File: config.mk
export PLATFORM = ihp-sg13g2
export DESIGN_NAME = matrix_result_formatter
export DESIGN_NICKNAME = d
export VERILOG_FILES = /design/src/rtl/matrix_result_formatter.sv
export SDC_FILE = /design/constraint.sdc
export NUM_CORES = 1
export LEC_CHECK = 0
export BUFFER_PORTS_ARGS = -buffer_cell sg13g2_buf_2
export CORE_UTILIZATION = 37
export DETAILED_ROUTE_END_ITERATION = 10
export PLACE_DENSITY = 0.61
export SLEW_MARGIN = 15
export SYNTH_ARGS = -nofsm -noshare
export SYNTH_HDL_FRONTEND = slang
export SYNTH_SLANG_ARGS = --single-unit
File: constraint.sdc
create_clock -name clk -period 2.7 [get_ports clk]
set_input_delay 0.135 -clock clk [delete_from_list [all_inputs] [get_ports clk]]
set_output_delay 0.135 -clock clk [all_outputs]
set_load 0.05 [all_outputs]
File: src/rtl/matrix_result_formatter.sv
// matrix_result_formatter: signed 32-bit element stream to ASCII decimal bytes for the UART transmitter
// Ports:
//   clk, rst_n                       clock, synchronous active-low reset
//   in_data, in_eol, in_last         element value, end of row, end of matrix
//   in_valid / in_ready              element handshake
//   tx_data, tx_valid / tx_ready     ASCII byte handshake toward the transmitter
//   busy                             element being formatted
//   done                             one-cycle pulse after the final LF of the matrix
module matrix_result_formatter #(
  parameter int DATA_WIDTH = 32
) (
  input  logic                  clk,
  input  logic                  rst_n,
  input  logic [DATA_WIDTH-1:0] in_data,
  input  logic                  in_eol,
  input  logic                  in_last,
  input  logic                  in_valid,
  output logic                  in_ready,
  output logic [7:0]            tx_data,
  output logic                  tx_valid,
  input  logic                  tx_ready,
  output logic                  busy,
  output logic                  done
);
  typedef enum logic [2:0] {IDLE, SIGN, CALC, EMIT, SEP, CR, LF, FIN} state_t;
  state_t state_q, state_d;
  logic [31:0] mag_q, mag_d, pow_k;
  logic [3:0] k_q, k_d, digit_q, digit_d;
  logic [1:0] guard_q, guard_d;
  logic [7:0] tx_data_q, tx_data_d;
  logic eol_q, eol_d, last_q, last_d, started_q, started_d;
  logic tx_valid_q, tx_valid_d, in_ready_q, in_ready_d, busy_q, busy_d, done_q, done_d;
  logic fin;
  function automatic logic [31:0] pow10(input logic [3:0] k);
    case (k)
      4'd9: pow10 = 32'd1000000000;
      4'd8: pow10 = 32'd100000000;
      4'd7: pow10 = 32'd10000000;
      4'd6: pow10 = 32'd1000000;
      4'd5: pow10 = 32'd100000;
      4'd4: pow10 = 32'd10000;
      4'd3: pow10 = 32'd1000;
      4'd2: pow10 = 32'd100;
      4'd1: pow10 = 32'd10;
      default: pow10 = 32'd1;
    endcase
  endfunction
  assign pow_k = pow10(k_q);
  // an emitting state may advance once its byte (if any) is gone and the guard is on its last cycle
  assign fin = !tx_valid_q && guard_q <= 2'd1;
  always_comb begin
    state_d = state_q;
    mag_d = mag_q;
    k_d = k_q;
    digit_d = digit_q;
    eol_d = eol_q;
    last_d = last_q;
    started_d = started_q;
    tx_valid_d = tx_valid_q;
    tx_data_d = tx_data_q;
    guard_d = (guard_q == 2'd0) ? 2'd0 : guard_q - 2'd1;
    in_ready_d = in_ready_q;
    busy_d = busy_q;
    done_d = 1'b0;
    if (tx_valid_q && tx_ready) begin
      tx_valid_d = 1'b0;
      guard_d = 2'd2;
    end
    case (state_q)
      IDLE: begin
        in_ready_d = 1'b1;
        if (in_valid && in_ready_q) begin
          in_ready_d = 1'b0;
          busy_d = 1'b1;
          mag_d = in_data[DATA_WIDTH-1] ? -in_data : in_data;
          eol_d = in_eol | in_last;
          last_d = in_last;
          k_d = 4'd9;
          digit_d = 4'd0;
          started_d = 1'b0;
          state_d = in_data[DATA_WIDTH-1] ? SIGN : CALC;
          // the sign byte is offered straight from the accept edge
          if (in_data[DATA_WIDTH-1]) begin
            tx_valid_d = 1'b1;
            tx_data_d = 8'h2D;
          end
        end
      end
      SIGN: if (fin) state_d = CALC;
      CALC: begin
        if (mag_q >= pow_k) begin
          mag_d = mag_q - pow_k;
          digit_d = digit_q + 4'd1;
        end else begin
          state_d = EMIT;
          // leading zeros are suppressed, but the units digit always prints
          if (digit_q != 4'd0 || started_q || k_q == 4'd0) begin
            tx_valid_d = 1'b1;
            tx_data_d = {4'h3, digit_q};
            started_d = 1'b1;
          end
        end
      end
      EMIT: begin
        if (fin) begin
          if (k_q != 4'd0) begin
            k_d = k_q - 4'd1;
            digit_d = 4'd0;
            state_d = CALC;
          end else begin
            state_d = SEP;
            if (!eol_q) begin
              tx_valid_d = 1'b1;
              tx_data_d = 8'h20;
            end
          end
        end
      end
      SEP: begin
        if (fin) begin
          if (eol_q) begin
            state_d = CR;
            tx_valid_d = 1'b1;
            tx_data_d = 8'h0D;
          end else begin
            state_d = IDLE;
            in_ready_d = 1'b1;
            busy_d = 1'b0;
          end
        end
      end
      CR: begin
        if (fin) begin
          state_d = LF;
          tx_valid_d = 1'b1;
          tx_data_d = 8'h0A;
        end
      end
      LF: begin
        if (fin) begin
          state_d = last_q ? FIN : IDLE;
          done_d = last_q;
          in_ready_d = !last_q;
          busy_d = last_q;
        end
      end
      default: begin
        state_d = IDLE;
        in_ready_d = 1'b1;
        busy_d = 1'b0;
      end
    endcase
  end
  always_ff @(posedge clk) begin
    if (!rst_n) begin
      state_q <= IDLE;
      mag_q <= '0;
      k_q <= '0;
      digit_q <= '0;
      guard_q <= '0;
      eol_q <= 1'b0;
      last_q <= 1'b0;
      started_q <= 1'b0;
      tx_valid_q <= 1'b0;
      tx_data_q <= '0;
      in_ready_q <= 1'b0;
      busy_q <= 1'b0;
      done_q <= 1'b0;
    end else begin
      state_q <= state_d;
      mag_q <= mag_d;
      k_q <= k_d;
      digit_q <= digit_d;
      guard_q <= guard_d;
      eol_q <= eol_d;
      last_q <= last_d;
      started_q <= started_d;
      tx_valid_q <= tx_valid_d;
      tx_data_q <= tx_data_d;
      in_ready_q <= in_ready_d;
      busy_q <= busy_d;
      done_q <= done_d;
    end
  end
  assign in_ready = in_ready_q;
  assign tx_data = tx_data_q;
  assign tx_valid = tx_valid_q;
  assign busy = busy_q;
  assign done = done_q;
endmodule

-- After elaboration in Yosys (flattened, before gate mapping)
Memories as Yosys holds them, arrays and structs flattened. A register that Yosys moved wholly into a read port is not among the register bits.
Index checks and enable logic that the tools add are counted.
- add/sub/neg operators: 5
- order comparisons: 2
- equal/unequal tests: 21
- muxes and demuxes: 66
- bitwise gates (word level): 3
- reduce and logical (&&, ||, !) cells: 28
- operators with widths (cell ; count):
    32-bit two-way mux ; 3
    8-bit two-way mux ; 10
    32-bit one-hot mux with 2 select lines ; 1
    8-bit one-hot mux with 5 select lines ; 1
    4-bit two-way mux ; 9
    32-bit greater-or-equal comparator ; 1
    32-bit negator ; 1
    32-bit subtractor ; 1
    3-bit two-way mux ; 10
    2-bit inequality test, second input constant ; 15
    1-bit two-way mux ; 22
    3-bit one-hot mux with 7 select lines ; 1
    4-bit one-hot mux with 3 select lines ; 1
    4-bit AND reduction ; 3
    11-bit AND reduction ; 1
    5-bit AND reduction ; 2
    3-bit == test, second input constant ; 3
    1-bit one-hot mux with 4 select lines ; 2
    4-bit one-hot mux with 2 select lines ; 1
    4-bit nonzero test ; 2
    7-bit AND reduction ; 1
    3-bit by 2-bit == test with 1-bit output, second input constant ; 2
    2-bit two-way mux ; 3
    3-bit AND reduction ; 2
    21 further kinds ; 27
- bits in registers: 60
- bits in read-only memories: 480
- input bits: 38
- output and inout bits: 12
- logic and storage cells: 140
- memories: 1
- memory list (name ; depth ; width ; rd ports ; clocked after memory_dff ; write ports ; RTL line ; text):
    (no name shown) ; 16 ; 30 ; 1 ; 1 ; 0 ; 35 ; case (k)

-- Longest topological paths before layout
Gate-level depths: netlist of run 1.
- depth after elaboration: 6
- mapped depth: 16
- depth with buffers taken out: 13

-- Worst setup path after synthesis of run 1
OpenSTA, ideal clock, no wires.
- path type: flip-flop to flip-flop
- from: reg mag_q[9]
- to: reg mag_q[9]
- library setup time: 0.121 ns
- data arrival time: 1.801 ns
- data required time: 2.579 ns
- setup slack: 0.778 ns
- stages on the path, launching flop included: 17
- path buffers: 4
- period minus slack after synthesis: 1.922 ns
- cell sequence: dfrbpq_1 > buf_8 > nor2b_2 > nor2_1 > a221oi_1 > buf_2 > or4_1 > o21ai_1 > nor4_1 > nor3_1 > or3_1 > buf_2 > and2_1 > buf_4 > or4_1 > mux2_1 > nand3_1
- longest elaborated chain between the ends: 3
- elaborated cells on any way between the ends: 6
- classes of those cells: add/sub (1); order compare (1); eq/ne (1); mux (2); reduce/logical (1)
- RTL lines (item ; RTL line ; text):
    from (decl) ; 27 ; logic [31:0] mag_q, mag_d, pow_k;
    from (signal assigned) ; 171 ; mag_q <= mag_d;
    32-bit subtractor / 32-bit greater-or-equal comparator (equally long branches) ; 92, 91 ;
    32-bit two-way mux / 2-bit inequality test (equally long branches) ; -- ;
    32-bit one-hot mux with 2 select lines / 3-bit AND reduction (equally long branches) ; -- ;
Several ways; a longest one is shown, not always the timed one. The select of a mux whose other input is x is not followed.
A chain may end at the register's enable or synchronous reset.

-- Final worst setup path of run 1
- from: reg mag_q[9]
- to: reg mag_q[6]
- longest elaborated chain between the ends: 3
- RTL lines (item ; RTL line ; text):
    32-bit greater-or-equal comparator ; 91 ; if (mag_q >= pow_k) begin
    2-bit inequality test (no line) ; -- ;
    3-bit AND reduction (no line) ; -- ;
Every way passes these cells.

==> summary.txt, run 1 <==
Run status
  • Failing checks: fanout limit
  • Outcome: complete, but fails checks

STA
  • Period minus WS final: 2.39 ns
  • Fmax: between 400 and 500 MHz
  • Final Hold Viols: 0
  • Max-fanout violation count: 1
  • Final setup violation count: 0
  • Slew Viols, Final: 0
  • Setup Skew: 0.00831 ns
  • Tcrit/Tclk final: 88.7%
  • RSZ-0062 raised after global routing: no
  • Setup TNS: 0 ns
  • Slew Limit Headroom: 86.6%
  • Actual slew at the worst max-slew pin: ~0.34 ns

Placement
  • Area after DPL: about 12000 um^2
  • # port buffers: 47
  • Gp weighted congestion: 0.496
  • Post-DP HPWL: about 20000 um

Detailed routing
  • Vias per cell: around 6.1
  • Via count: 6141
  • DRC Markers: 0
  • Post-route ant nets: 0
  • 1st-iter DRT viols: 460
  • Detailed Routing Iterations Pass 1: 4
  • Post-DR wirelength/cell: 24.2 um
  • Final WL: between 20000 and 25000 um

Power and ir drop
  • Leakage: 1.13 uW
  • Maximum VDD drop: 5.72 mV
  • Cell area power density: ~520 nW/um^2

Synthesis
  • Top FF cell, synth: dfrbpq_1
  • Seq cells post-synth: 81
  • Sequential share of the synthesized area: 34.7%
  • Mean area per synthesized cell: 13.2 um^2
  • Most area-consuming cells after synthesis: dfrbpq_1 (35%), o21ai_1 (7.8%), nor2_1 (5.6%)
  • Top cells by count, synth: o21ai_1 (98), nor2_1 (89), dfrbpq_1 (81), a21oi_1 (67), nand2_1 (67)
  • Most common cell in the netlist: o21ai_1
  • Post-Synthesis Cells: between 800 and 900
  • Post-synth top area cell: dfrbpq_1
  • Count of different cell masters after synthesis: 37
  • Post-Syn Area: between 10000 and 15000 um^2
  • Syn. warnings: 1
  • Top cell type's share of synthesized area: 34.7%

Clock tree
  • CTS tree: built
  • H-Tree Depth: 4
  • Root Buffer: buf_8
  • CTS buffer count: 17
  • Clock transition at path regs: ~0.030 ns
  • Postcts setup bufs: 0
  • Max Root-Sink Buffers: 2
  • Worst-Skew Late Latency: about 0.3 ns
  • TritonCTS Sinks: 81

Setup path
  • Critical path type: reg2reg
  • Worst Path Required: 2.87 ns
  • CP Launch Point: mag_q[9]$_SDFFE_PN0P_
  • Startpoint Class: flip-flop
  • Reg2reg setup slack: a little over 0.3 ns
  • FF-to-FF path depth: 14
  • R2r startpoint: mag_q[9]$_SDFFE_PN0P_
  • Worst setup endpoint: mag_q[6]$_SDFFE_PN0P_
  • WP data arrival: 2.57 ns
  • Crit path max fanout: 7
  • R2r endpoint: mag_q[6]$_SDFFE_PN0P_
  • Crit. End Element: flip-flop

Global routing
  • Remaining Overflow, GRT: 0
  • Largest net degree at the start of global routing: 17
  • Gr usage total: between 7 and 8%
  • Initial antenna violation count: 0
  • Vias in the first global route: ~6000
  • First-pass GRT wire length: roughly 38000 um

Min path
  • HP Class: in2reg
  • Hold Path Stages: 3

Cells and area
  • Share of layout cells above drive strength 1: between 7 and 8%
  • Area of the multi-input gates: between 6000 and 7000 um^2
  • Filler cells: approximately 2000
  • Layout area overhead: 14.6%
  • # diodes: 0
  • Register area: between 3000 and 4000 um^2
  • Final Instance Area: roughly 13000 um^2
  • Nets: ~1000

Run
  • Max-cap violations: 0

Floorplanning
  • Core box area: about 30000 um^2
  • Initial Utilization: 37.6%
  • Tap Cells: 0
  • Die height: approximately 210 um
  • Die area: between 40000 and 50000 um^2
  • Rows: 46
  • Die width: 211 um
  • I/O pin count: 50
-- flip-flops by register name, summed over array words and instances, names as in the netlist --
register and count:
k_q 4, pow_k 23, digit_q 4, started_q 1, mag_q 32, tx_valid 1, done 1, state_q 3
last_q 1, eol_q 1, tx_data 6, in_ready 1, guard_q 2, busy 1
-- per-layer routing --
layer / vias to the layer above / global-route usage, % / wire length (um)
Metal1: 3237 / - / -
Metal2: 2788 / 18.0 / 12600
Metal3: 114 / 12.2 / 11200
Metal4: 2 / 0 / 759
Metal5: - / 0 / 22
-- critical path: stages, from the launching register on --
cell      delay [ns]
dfrbpq_1        0.23
nor2b_2         0.17
nor2_1          0.06
a221oi_1        0.20
buf_1           0.16
or2_1           0.10
nor4_2          0.04
nor4_1          0.30
nor3_1          0.13
or3_1           0.26
and2_1          0.17
buf_1           0.18
a21o_1          0.14
a22oi_1         0.09
nor2_1          0.04
-- cells by family after synthesis --
logic type,share of synthesized area (%)
other,0.127
AO/OA/AOI/OAI,19.2
XOR/XNOR,7.48
AND/OR/NAND/NOR,29.9
flip-flops,34.7
multiplexers,1.27
buffers and inverters,7.37
-- power breakdown --
part / internal [uW] / switching [uW]
clock network: 903 / 437
logic: 1300 / 1900
registers: 2050 / 216
-- worst min path at each step --
stage                                       from                      to  slack (ns)
after floorplan                         tx_ready   guard_q[0]$_SDFF_PP0_        0.21
after global placement    started_q$_SDFFE_PN0P_  started_q$_SDFFE_PN0P_        0.28
after detailed placement  started_q$_SDFFE_PN0P_  started_q$_SDFFE_PN0P_        0.28
after CTS                                in_last     last_q$_SDFFE_PN0P_       0.003
after global routing                     in_last     last_q$_SDFFE_PN0P_        0.01
final                                    in_last     last_q$_SDFFE_PN0P_        0.03
-- cells in the final DEF, fill, tap and decap left out, types with 16 or more instances in the layout --
| cell | instances |
|---|---|
| xor2_1 | 18 |
| xnor2_1 | 41 |
| a21oi_1 | 67 |
| or2_1 | 17 |
| nor4_1 | 16 |
| nor2_1 | 89 |
| inv_1 | 59 |
| buf_16 | 16 |
| nand3_1 | 32 |
| a22oi_1 | 23 |
| buf_2 | 48 |
| buf_1 | 53 |
| and2_1 | 16 |
| o21ai_1 | 98 |
| nor2b_1 | 22 |
| nand2_1 | 67 |
| a221oi_1 | 17 |
| nand2b_1 | 38 |
| tiehi | 81 |
| nor3_1 | 37 |
| dfrbpq_1 | 81 |
-- cell type report --
type                            count  area share [%]
Sequential cell                    81            30.2
Timing Repair Buffer              103            6.55
Clock buffer                       17            5.71
Inverter                           44            1.82
Clock inverter                     15           0.622
Tie cell                           83            4.59
Multi-Input combinational cell    671            50.5
-- through the flow --
step / setup WS [ns] / power (uW) / utilization [%] / hold slack (ns) / cells
after global placement: 0.395 / 5430 / 40.3 / 0.279 / 981
after floorplan: 0.778 / 4790 / - / 0.211 / 948
after CTS: 0.334 / 6810 / 43.1 / 0.00254 / 1014
after global routing: 0.104 / 7260 / 43.1 / 0.0109 / 1014
after detailed placement: 0.312 / 5430 / 40.3 / 0.277 / 981
final: 0.305 / 6810 / 43.1 / 0.0281 / 1014
-- repair_timing --
action	in CTS	in global routing
gates resized for setup	0	0
hold endpoints to repair	1	0
hold buffers	1	0
Power figures use the tool's default switching activity.
==> run 2: changes to the inputs <==
--- a/config.mk
+++ b/config.mk
@@ -7,6 +7,7 @@
 export LEC_CHECK = 0
 export BUFFER_PORTS_ARGS = -buffer_cell sg13g2_buf_2
 export CORE_UTILIZATION = 37
+export CTS_CLUSTER_DIAMETER = 150
 export DETAILED_ROUTE_END_ITERATION = 10
 export PLACE_DENSITY = 0.61
 export SLEW_MARGIN = 15
==> constraint.sdc (replaced) <==
create_clock -name clk -period 2.3 [get_ports clk]
set_input_delay 0.46 -clock clk [delete_from_list [all_inputs] [get_ports clk]]
set_output_delay 0.46 -clock clk [all_outputs]
set_load 0.05 [all_outputs]
==> summary.txt, run 2 (same netlist as run 1, synthesis figures left out) <==
Run status
  • Outcome: complete, but fails checks
  • Failing checks: fanout limit

Detailed routing
  • Vias per cell: 6.11
  • 1st-iter DRT viols: around 310
  • Via count: approximately 6400
  • Post-route ant nets: 0
  • Final WL: ~25000 um
  • Detailed Routing Iterations Pass 1: 5
  • Post-DR wirelength/cell: about 24 um
  • DRC Markers: 0

Floorplanning
  • Die area: approximately 44000 um^2
  • Rows: 46
  • Die height: 211 um
  • Die width: roughly 210 um
  • Core box area: around 30000 um^2
  • Tap Cells: 0
  • Initial Utilization: 37.6%
  • I/O pin count: 50

Power and ir drop
  • Combinational power share: between 40% and 50%
  • Maximum VDD drop: roughly 22 mV
  • Cell area power density: between 600 and 700 nW/um^2
  • Psw: just over 3000 uW
  • Pwr Total: 8270 uW
  • Proportion of power drawn by flip-flops and latches: between 30% and 40%
  • Leakage: 1.12 uW
  • Clk pwr share: 18.9%
  • Sw Ratio: 37.5%
  • Pint: around 5200 uW

Cells and area
  • Commonest non-fill, non-tap cell in the layout: o21ai_1
  • Share of layout cells above drive strength 1: under 10%
  • Layout area overhead: 17.2%
  • Register area: about 4000 um^2
  • Filler cells: roughly 1900
  • Nets: between 1000 and 1500
  • Commonest cells after routing, fill and taps aside: o21ai_1 (98), nor2_1 (88), dfrbpq_1 (81), tiehi (81), buf_1 (69)
  • Area of the multi-input gates: ~6700 um^2
  • Max FFs per register: 32
  • Biggest register: mag_q
  • # diodes: 0

Global routing
  • Largest net degree at the start of global routing: 17
  • First-pass GRT wire length: 38900 um
  • Vias in the first global route: roughly 6300
  • Initial antenna violation count: 0
  • Remaining Overflow, GRT: 0
  • Gr usage total: 7.52%

STA
  • Period minus WS final: approximately 2.2 ns
  • Tcrit/Tclk final: 94.7%
  • Final setup violation count: 0
  • Max-fanout violation count: 1
  • Setup TNS: 0 ns
  • Final Hold Viols: 0
  • Setup Skew: 0.00439 ns
  • Actual slew at the worst max-slew pin: between 0.3 and 0.4 ns
  • Fmax: 459 MHz
  • Slew Viols, Final: 0
  • Slew Limit Headroom: between 80% and 90%

Setup path
  • R2r startpoint: mag_q[1]$_SDFFE_PN0P_
  • Crit. End Element: flip-flop
  • FF-to-FF path depth: 14
  • R2r endpoint: mag_q[10]$_SDFFE_PN0P_
  • Crit path max fanout: 5
  • Reg2reg setup slack: ~0.12 ns
  • Worst Path Required: 2.46 ns
  • Startpoint Class: flip-flop
  • Critical path type: reg2reg
  • WP data arrival: around 2.3 ns

Clock tree
  • TritonCTS Sinks: about 80
  • Clock transition at path regs: around 0.03 ns
  • Worst-Skew Late Latency: about 0.3 ns
  • H-Tree Depth: 4
  • CTS buffer count: 17
  • Max Root-Sink Buffers: 2
  • Hold_buf cts: 0
  • CTS tree: built
  • Root Buffer: buf_8

Run
  • Max-cap violations: 0

Min path
  • HP Start: started_q$_SDFFE_PN0P_
  • Hold path endpoint: started_q$_SDFFE_PN0P_
  • Hold Path Stages: 2
  • HP Class: reg2reg

Placement
  • # port buffers: 47
  • Gp weighted congestion: 0.485
  • Post-DP HPWL: 19900 um
==> run 2: changes by cell type in the layout (fill, tap and decap cells not counted), sizes merged <==
| cell | before | now |
|---|---|---|
| buf | 119 | 148 |
| dlygate4sd3 | 1 | 0 |
==> run 2: layer usage <==
metal | vias to the layer above | wire [um] | GRT usage (%)
Metal1 | 3288 | - | -
Metal2 | 2918 | 12800 | 18.2
Metal3 | 155 | 11100 | 12.3
Metal4 | 2 | 1090 | 0.189
Metal5 | - | 21 | 0
==> run 2: power by group through the flow <==
stage	clock, uW	sequential (uW)	combinational [uW]
final	1570	2650	4050
after global routing	1650	2690	4450
after CTS	1590	2650	3900
after detailed placement	0	2670	3880
after global placement	0	2670	3870
after floorplan	0	2620	3000
==> run 2: through the flow <==
| step | area, um^2 | worst slack [ns] | utilization, % | cells | hold WS, ns |
|---|---|---|---|---|---|
| final | 13400 | 0.122 | 44.1 | 1042 | 0.291 |
| after global routing | 13400 | -0.00792 | 44.1 | 1042 | 0.289 |
| after CTS | 13400 | 0.0799 | 43.8 | 1039 | 0.290 |
| after detailed placement | 12500 | 0.0397 | 41.1 | 1007 | 0.282 |
| after global placement | 12500 | 0.0941 | 41.1 | 1007 | 0.283 |
| after floorplan | 12000 | 0.163 | - | 948 | 0.262 |
==> run 2: critical path, stage by stage, from the launching register on <==
cell and delay [ns]:
dfrbpq_1 0.24, nand2b_2 0.07, a221oi_1 0.14, buf_2 0.12, o21ai_1 0.11, buf_1 0.10, a21o_1 0.14, a21oi_1 0.09
o21ai_1 0.14, a21oi_1 0.22, nor3_1 0.08, nor4_1 0.22, xor2_1 0.17, a21oi_1 0.09, o21ai_1 0.11
==> run 2: worst max-delay path by stage <==
stage / end / depth (start not counted) / slack, ns / start
2_1_floorplan: mag_q[29]$_SDFFE_PN0P_ / 14 / 0.16 / in_data[0]
6_report: mag_q[10]$_SDFFE_PN0P_ / 14 / 0.12 / mag_q[1]$_SDFFE_PN0P_
4_1_cts: mag_q[25]$_SDFFE_PN0P_ / 13 / 0.08 / mag_q[18]$_SDFFE_PN0P_
5_1_grt: mag_q[10]$_SDFFE_PN0P_ / 14 / -0.008 / mag_q[1]$_SDFFE_PN0P_
3_5_place_dp: mag_q[29]$_SDFFE_PN0P_ / 13 / 0.04 / in_data[0]
3_3_place_gp: mag_q[25]$_SDFFE_PN0P_ / 13 / 0.09 / mag_q[12]$_SDFFE_PN0P_
==> run 2: area by class of cell <==
cell class	instances	share of cell area [%]
clock buffer	17	5.58
clock inverter	15	0.608
inverter	44	1.78
multi-input combinational	671	49.7
sequential	81	29.6
tie	83	4.49
timing repair buffer	131	8.29
==> run 2: timing repair <==
item                       CTS  global route
setup buffers                0             3
setup endpoints to repair    0            34
gates resized for setup      0             6
==> run 3: changes to the inputs <==
--- a/config.mk
+++ b/config.mk
@@ -7,9 +7,9 @@
 export LEC_CHECK = 0
 export BUFFER_PORTS_ARGS = -buffer_cell sg13g2_buf_2
 export CORE_UTILIZATION = 37
-export CTS_CLUSTER_DIAMETER = 150
 export DETAILED_ROUTE_END_ITERATION = 10
 export PLACE_DENSITY = 0.61
+export REMOVE_ABC_BUFFERS = 1
 export SLEW_MARGIN = 15
 export SYNTH_ARGS = -nofsm -noshare
 export SYNTH_HDL_FRONTEND = slang
==> summary.txt, run 3 (same netlist as run 1, synthesis figures left out) <==
Clock tree
  • CTS tree: built
  • CTS buffer count: 17
  • Worst-Skew Late Latency: approximately 0.3 ns
  • Clock transition at path regs: approximately 0.03 ns
  • Hold_buf cts: 0
  • Max Root-Sink Buffers: 2
  • Root Buffer: buf_8
  • H-Tree Depth: 4
  • TritonCTS Sinks: roughly 80

STA
  • Slew Limit Headroom: 87.8%
  • Fmax: about 470 MHz
  • Final Hold Viols: 0
  • Final setup violation count: 0
  • Period minus WS final: roughly 2.1 ns
  • Tcrit/Tclk final: between 90% and 100%
  • Worst setup margin: approximately 0.16 ns
  • RSZ-0062 raised after global routing: yes
  • Slew Viols, Final: 0
  • Actual slew at the worst max-slew pin: 0.306 ns
  • Setup Skew: around 0.0046 ns
  • Max-fanout violation count: 1

Setup path
  • Cell mode on critical path: nor3_1
  • Critical path cell sequence: nand2b_1 -> a21oi_1 -> nand3_1 -> or4_1 -> o21ai_1 -> nor4_2 -> nor3_1 -> or3_1 -> buf_1 -> and3_2 -> buf_2 -> and3_1 -> nor3_1
  • FF-to-FF path depth: 13
  • WP data arrival: between 2 and 2.5 ns
  • Slowest stage cell, crit path: or4_1
  • CP Launch Point: mag_q[18]$_SDFFE_PN0P_
  • R2r startpoint: mag_q[18]$_SDFFE_PN0P_
  • Crit-path max cell delay: around 0.24 ns
  • Startpoint Class: flip-flop
  • Crit. End Element: flip-flop
  • Critical path type: reg2reg
  • Worst Path Required: between 2 and 2.5 ns
  • Crit path max fanout: 7
  • R2r endpoint: tx_data[1]$_SDFFE_PN0P_
  • Reg2reg setup slack: ~0.16 ns

Floorplanning
  • Rows: 46
  • I/O pin count: 50
  • Die height: around 210 um
  • Tap Cells: 0
  • Core box area: around 30000 um^2
  • Die width: 211 um
  • Die area: around 44000 um^2
  • Initial Utilization: between 30% and 40%

Run status
  • Outcome: complete, but fails checks
  • Failing checks: fanout limit

Detailed routing
  • DRC Markers: 0
  • Via count: 6257
  • Vias per cell: ~6.0
  • 1st-iter DRT viols: just over 300
  • Post-route ant nets: 0
  • Detailed Routing Iterations Pass 1: 4
  • Final WL: ~25000 um
  • Post-DR wirelength/cell: around 23 um

Cells and area
  • Biggest register: mag_q
  • Share of layout cells above drive strength 1: under 10%
  • Final Instance Area: approximately 14000 um^2
  • Commonest cells after routing, fill and taps aside: o21ai_1 (98), nor2_1 (88), dfrbpq_1 (81), tiehi (81), buf_1 (79)
  • Max FFs per register: 32
  • # diodes: 0
  • Commonest non-fill, non-tap cell in the layout: o21ai_1
  • Nets: around 1100
  • Filler cells: about 1900
  • Final core utilization: 44.3%
  • Layout area overhead: 17.9%

Placement
  • Post-DP HPWL: ~19000 um
  • # port buffers: 47
  • Gp weighted congestion: approximately 0.47
  • Area after DPL: 12600 um^2
  • Pre-CTS WS: -0.0365 ns

Power and ir drop
  • Maximum VDD drop: 18.3 mV
  • Cell area power density: between 600 and 700 nW/um^2
  • Leakage: between 1 and 1.5 uW
  • Pwr Total: roughly 8200 uW

Global routing
  • Remaining Overflow, GRT: 0
  • First-pass GRT wire length: about 39000 um
  • Initial antenna violation count: 0
  • Gr usage total: 7.51%
  • Largest net degree at the start of global routing: 17
  • Vias in the first global route: approximately 6200

Min path
  • Hold path endpoint: started_q$_SDFFE_PN0P_
  • HP Class: reg2reg
  • HP Start: started_q$_SDFFE_PN0P_
  • Hold Path Stages: 2

Run
  • Max-cap violations: 0
[run 3: timing repair]
item / 4_1_cts / 5_1_grt
endpoints found under the setup margin: 0 / 24
resized for setup: 0 / 6
setup buffers: 0 / 3
[run 3: through the flow]
stage	std cells	setup TNS, ns	hold slack [ns]
finish	1051	0	0.282
global route	1051	-0.0547	0.295
CTS	1048	0	0.286
detailed placement	1016	-0.0365	0.278
global placement	1016	0	0.278
floorplan	879	0	0.262
[run 3: critical path, delay by kind of cell, from the launching register on]
kind                   cells  cell delay [ns]
AO/OA/AOI/OAI              2             0.24
buffers and inverters      2             0.26
AND/OR/NAND/NOR            9             1.33
flip-flops                 1             0.19
[run 3: power by group]
group          internal (uW)  switching, uW
combinational           1710           2300
clock                   1060            513
sequential              2410            239
total                   5180           3050
[run 3: how the worst max path moves through the flow]
stage          slack, ns  depth (start not counted)                      end
2_1_floorplan       0.07                          8  digit_q[2]$_SDFFE_PN0P_
3_3_place_gp        0.02                         14   mag_q[29]$_SDFFE_PN0P_
3_5_place_dp       -0.04                         14   mag_q[29]$_SDFFE_PN0P_
4_1_cts             0.06                         13   mag_q[15]$_SDFFE_PN0P_
5_1_grt            -0.02                         14  tx_data[2]$_SDFFE_PN0P_
6_report            0.16                         13  tx_data[1]$_SDFFE_PN0P_
[run 3: layout make-up]
type / instances / area (um^2) / area share [%]
Clock buffer: 17 / 749 / 5.55
Sequential cell: 81 / 3970 / 29.4
Tie cell: 83 / 602 / 4.46
Multi-Input combinational cell: 671 / 6660 / 49.3
Clock inverter: 15 / 81.6 / 0.605
Timing Repair Buffer: 140 / 1200 / 8.92
Inverter: 44 / 240 / 1.77
[run 3: per-layer routing]
metal / vias to the layer above / wire length [um] / track usage, %
Metal2: 2805 / 12600 / 18.5
Metal3: 143 / 11200 / 12.1
Metal5: - / 0 / 0
Metal1: 3309 / - / -
Metal4: 0 / 924 / 0.129
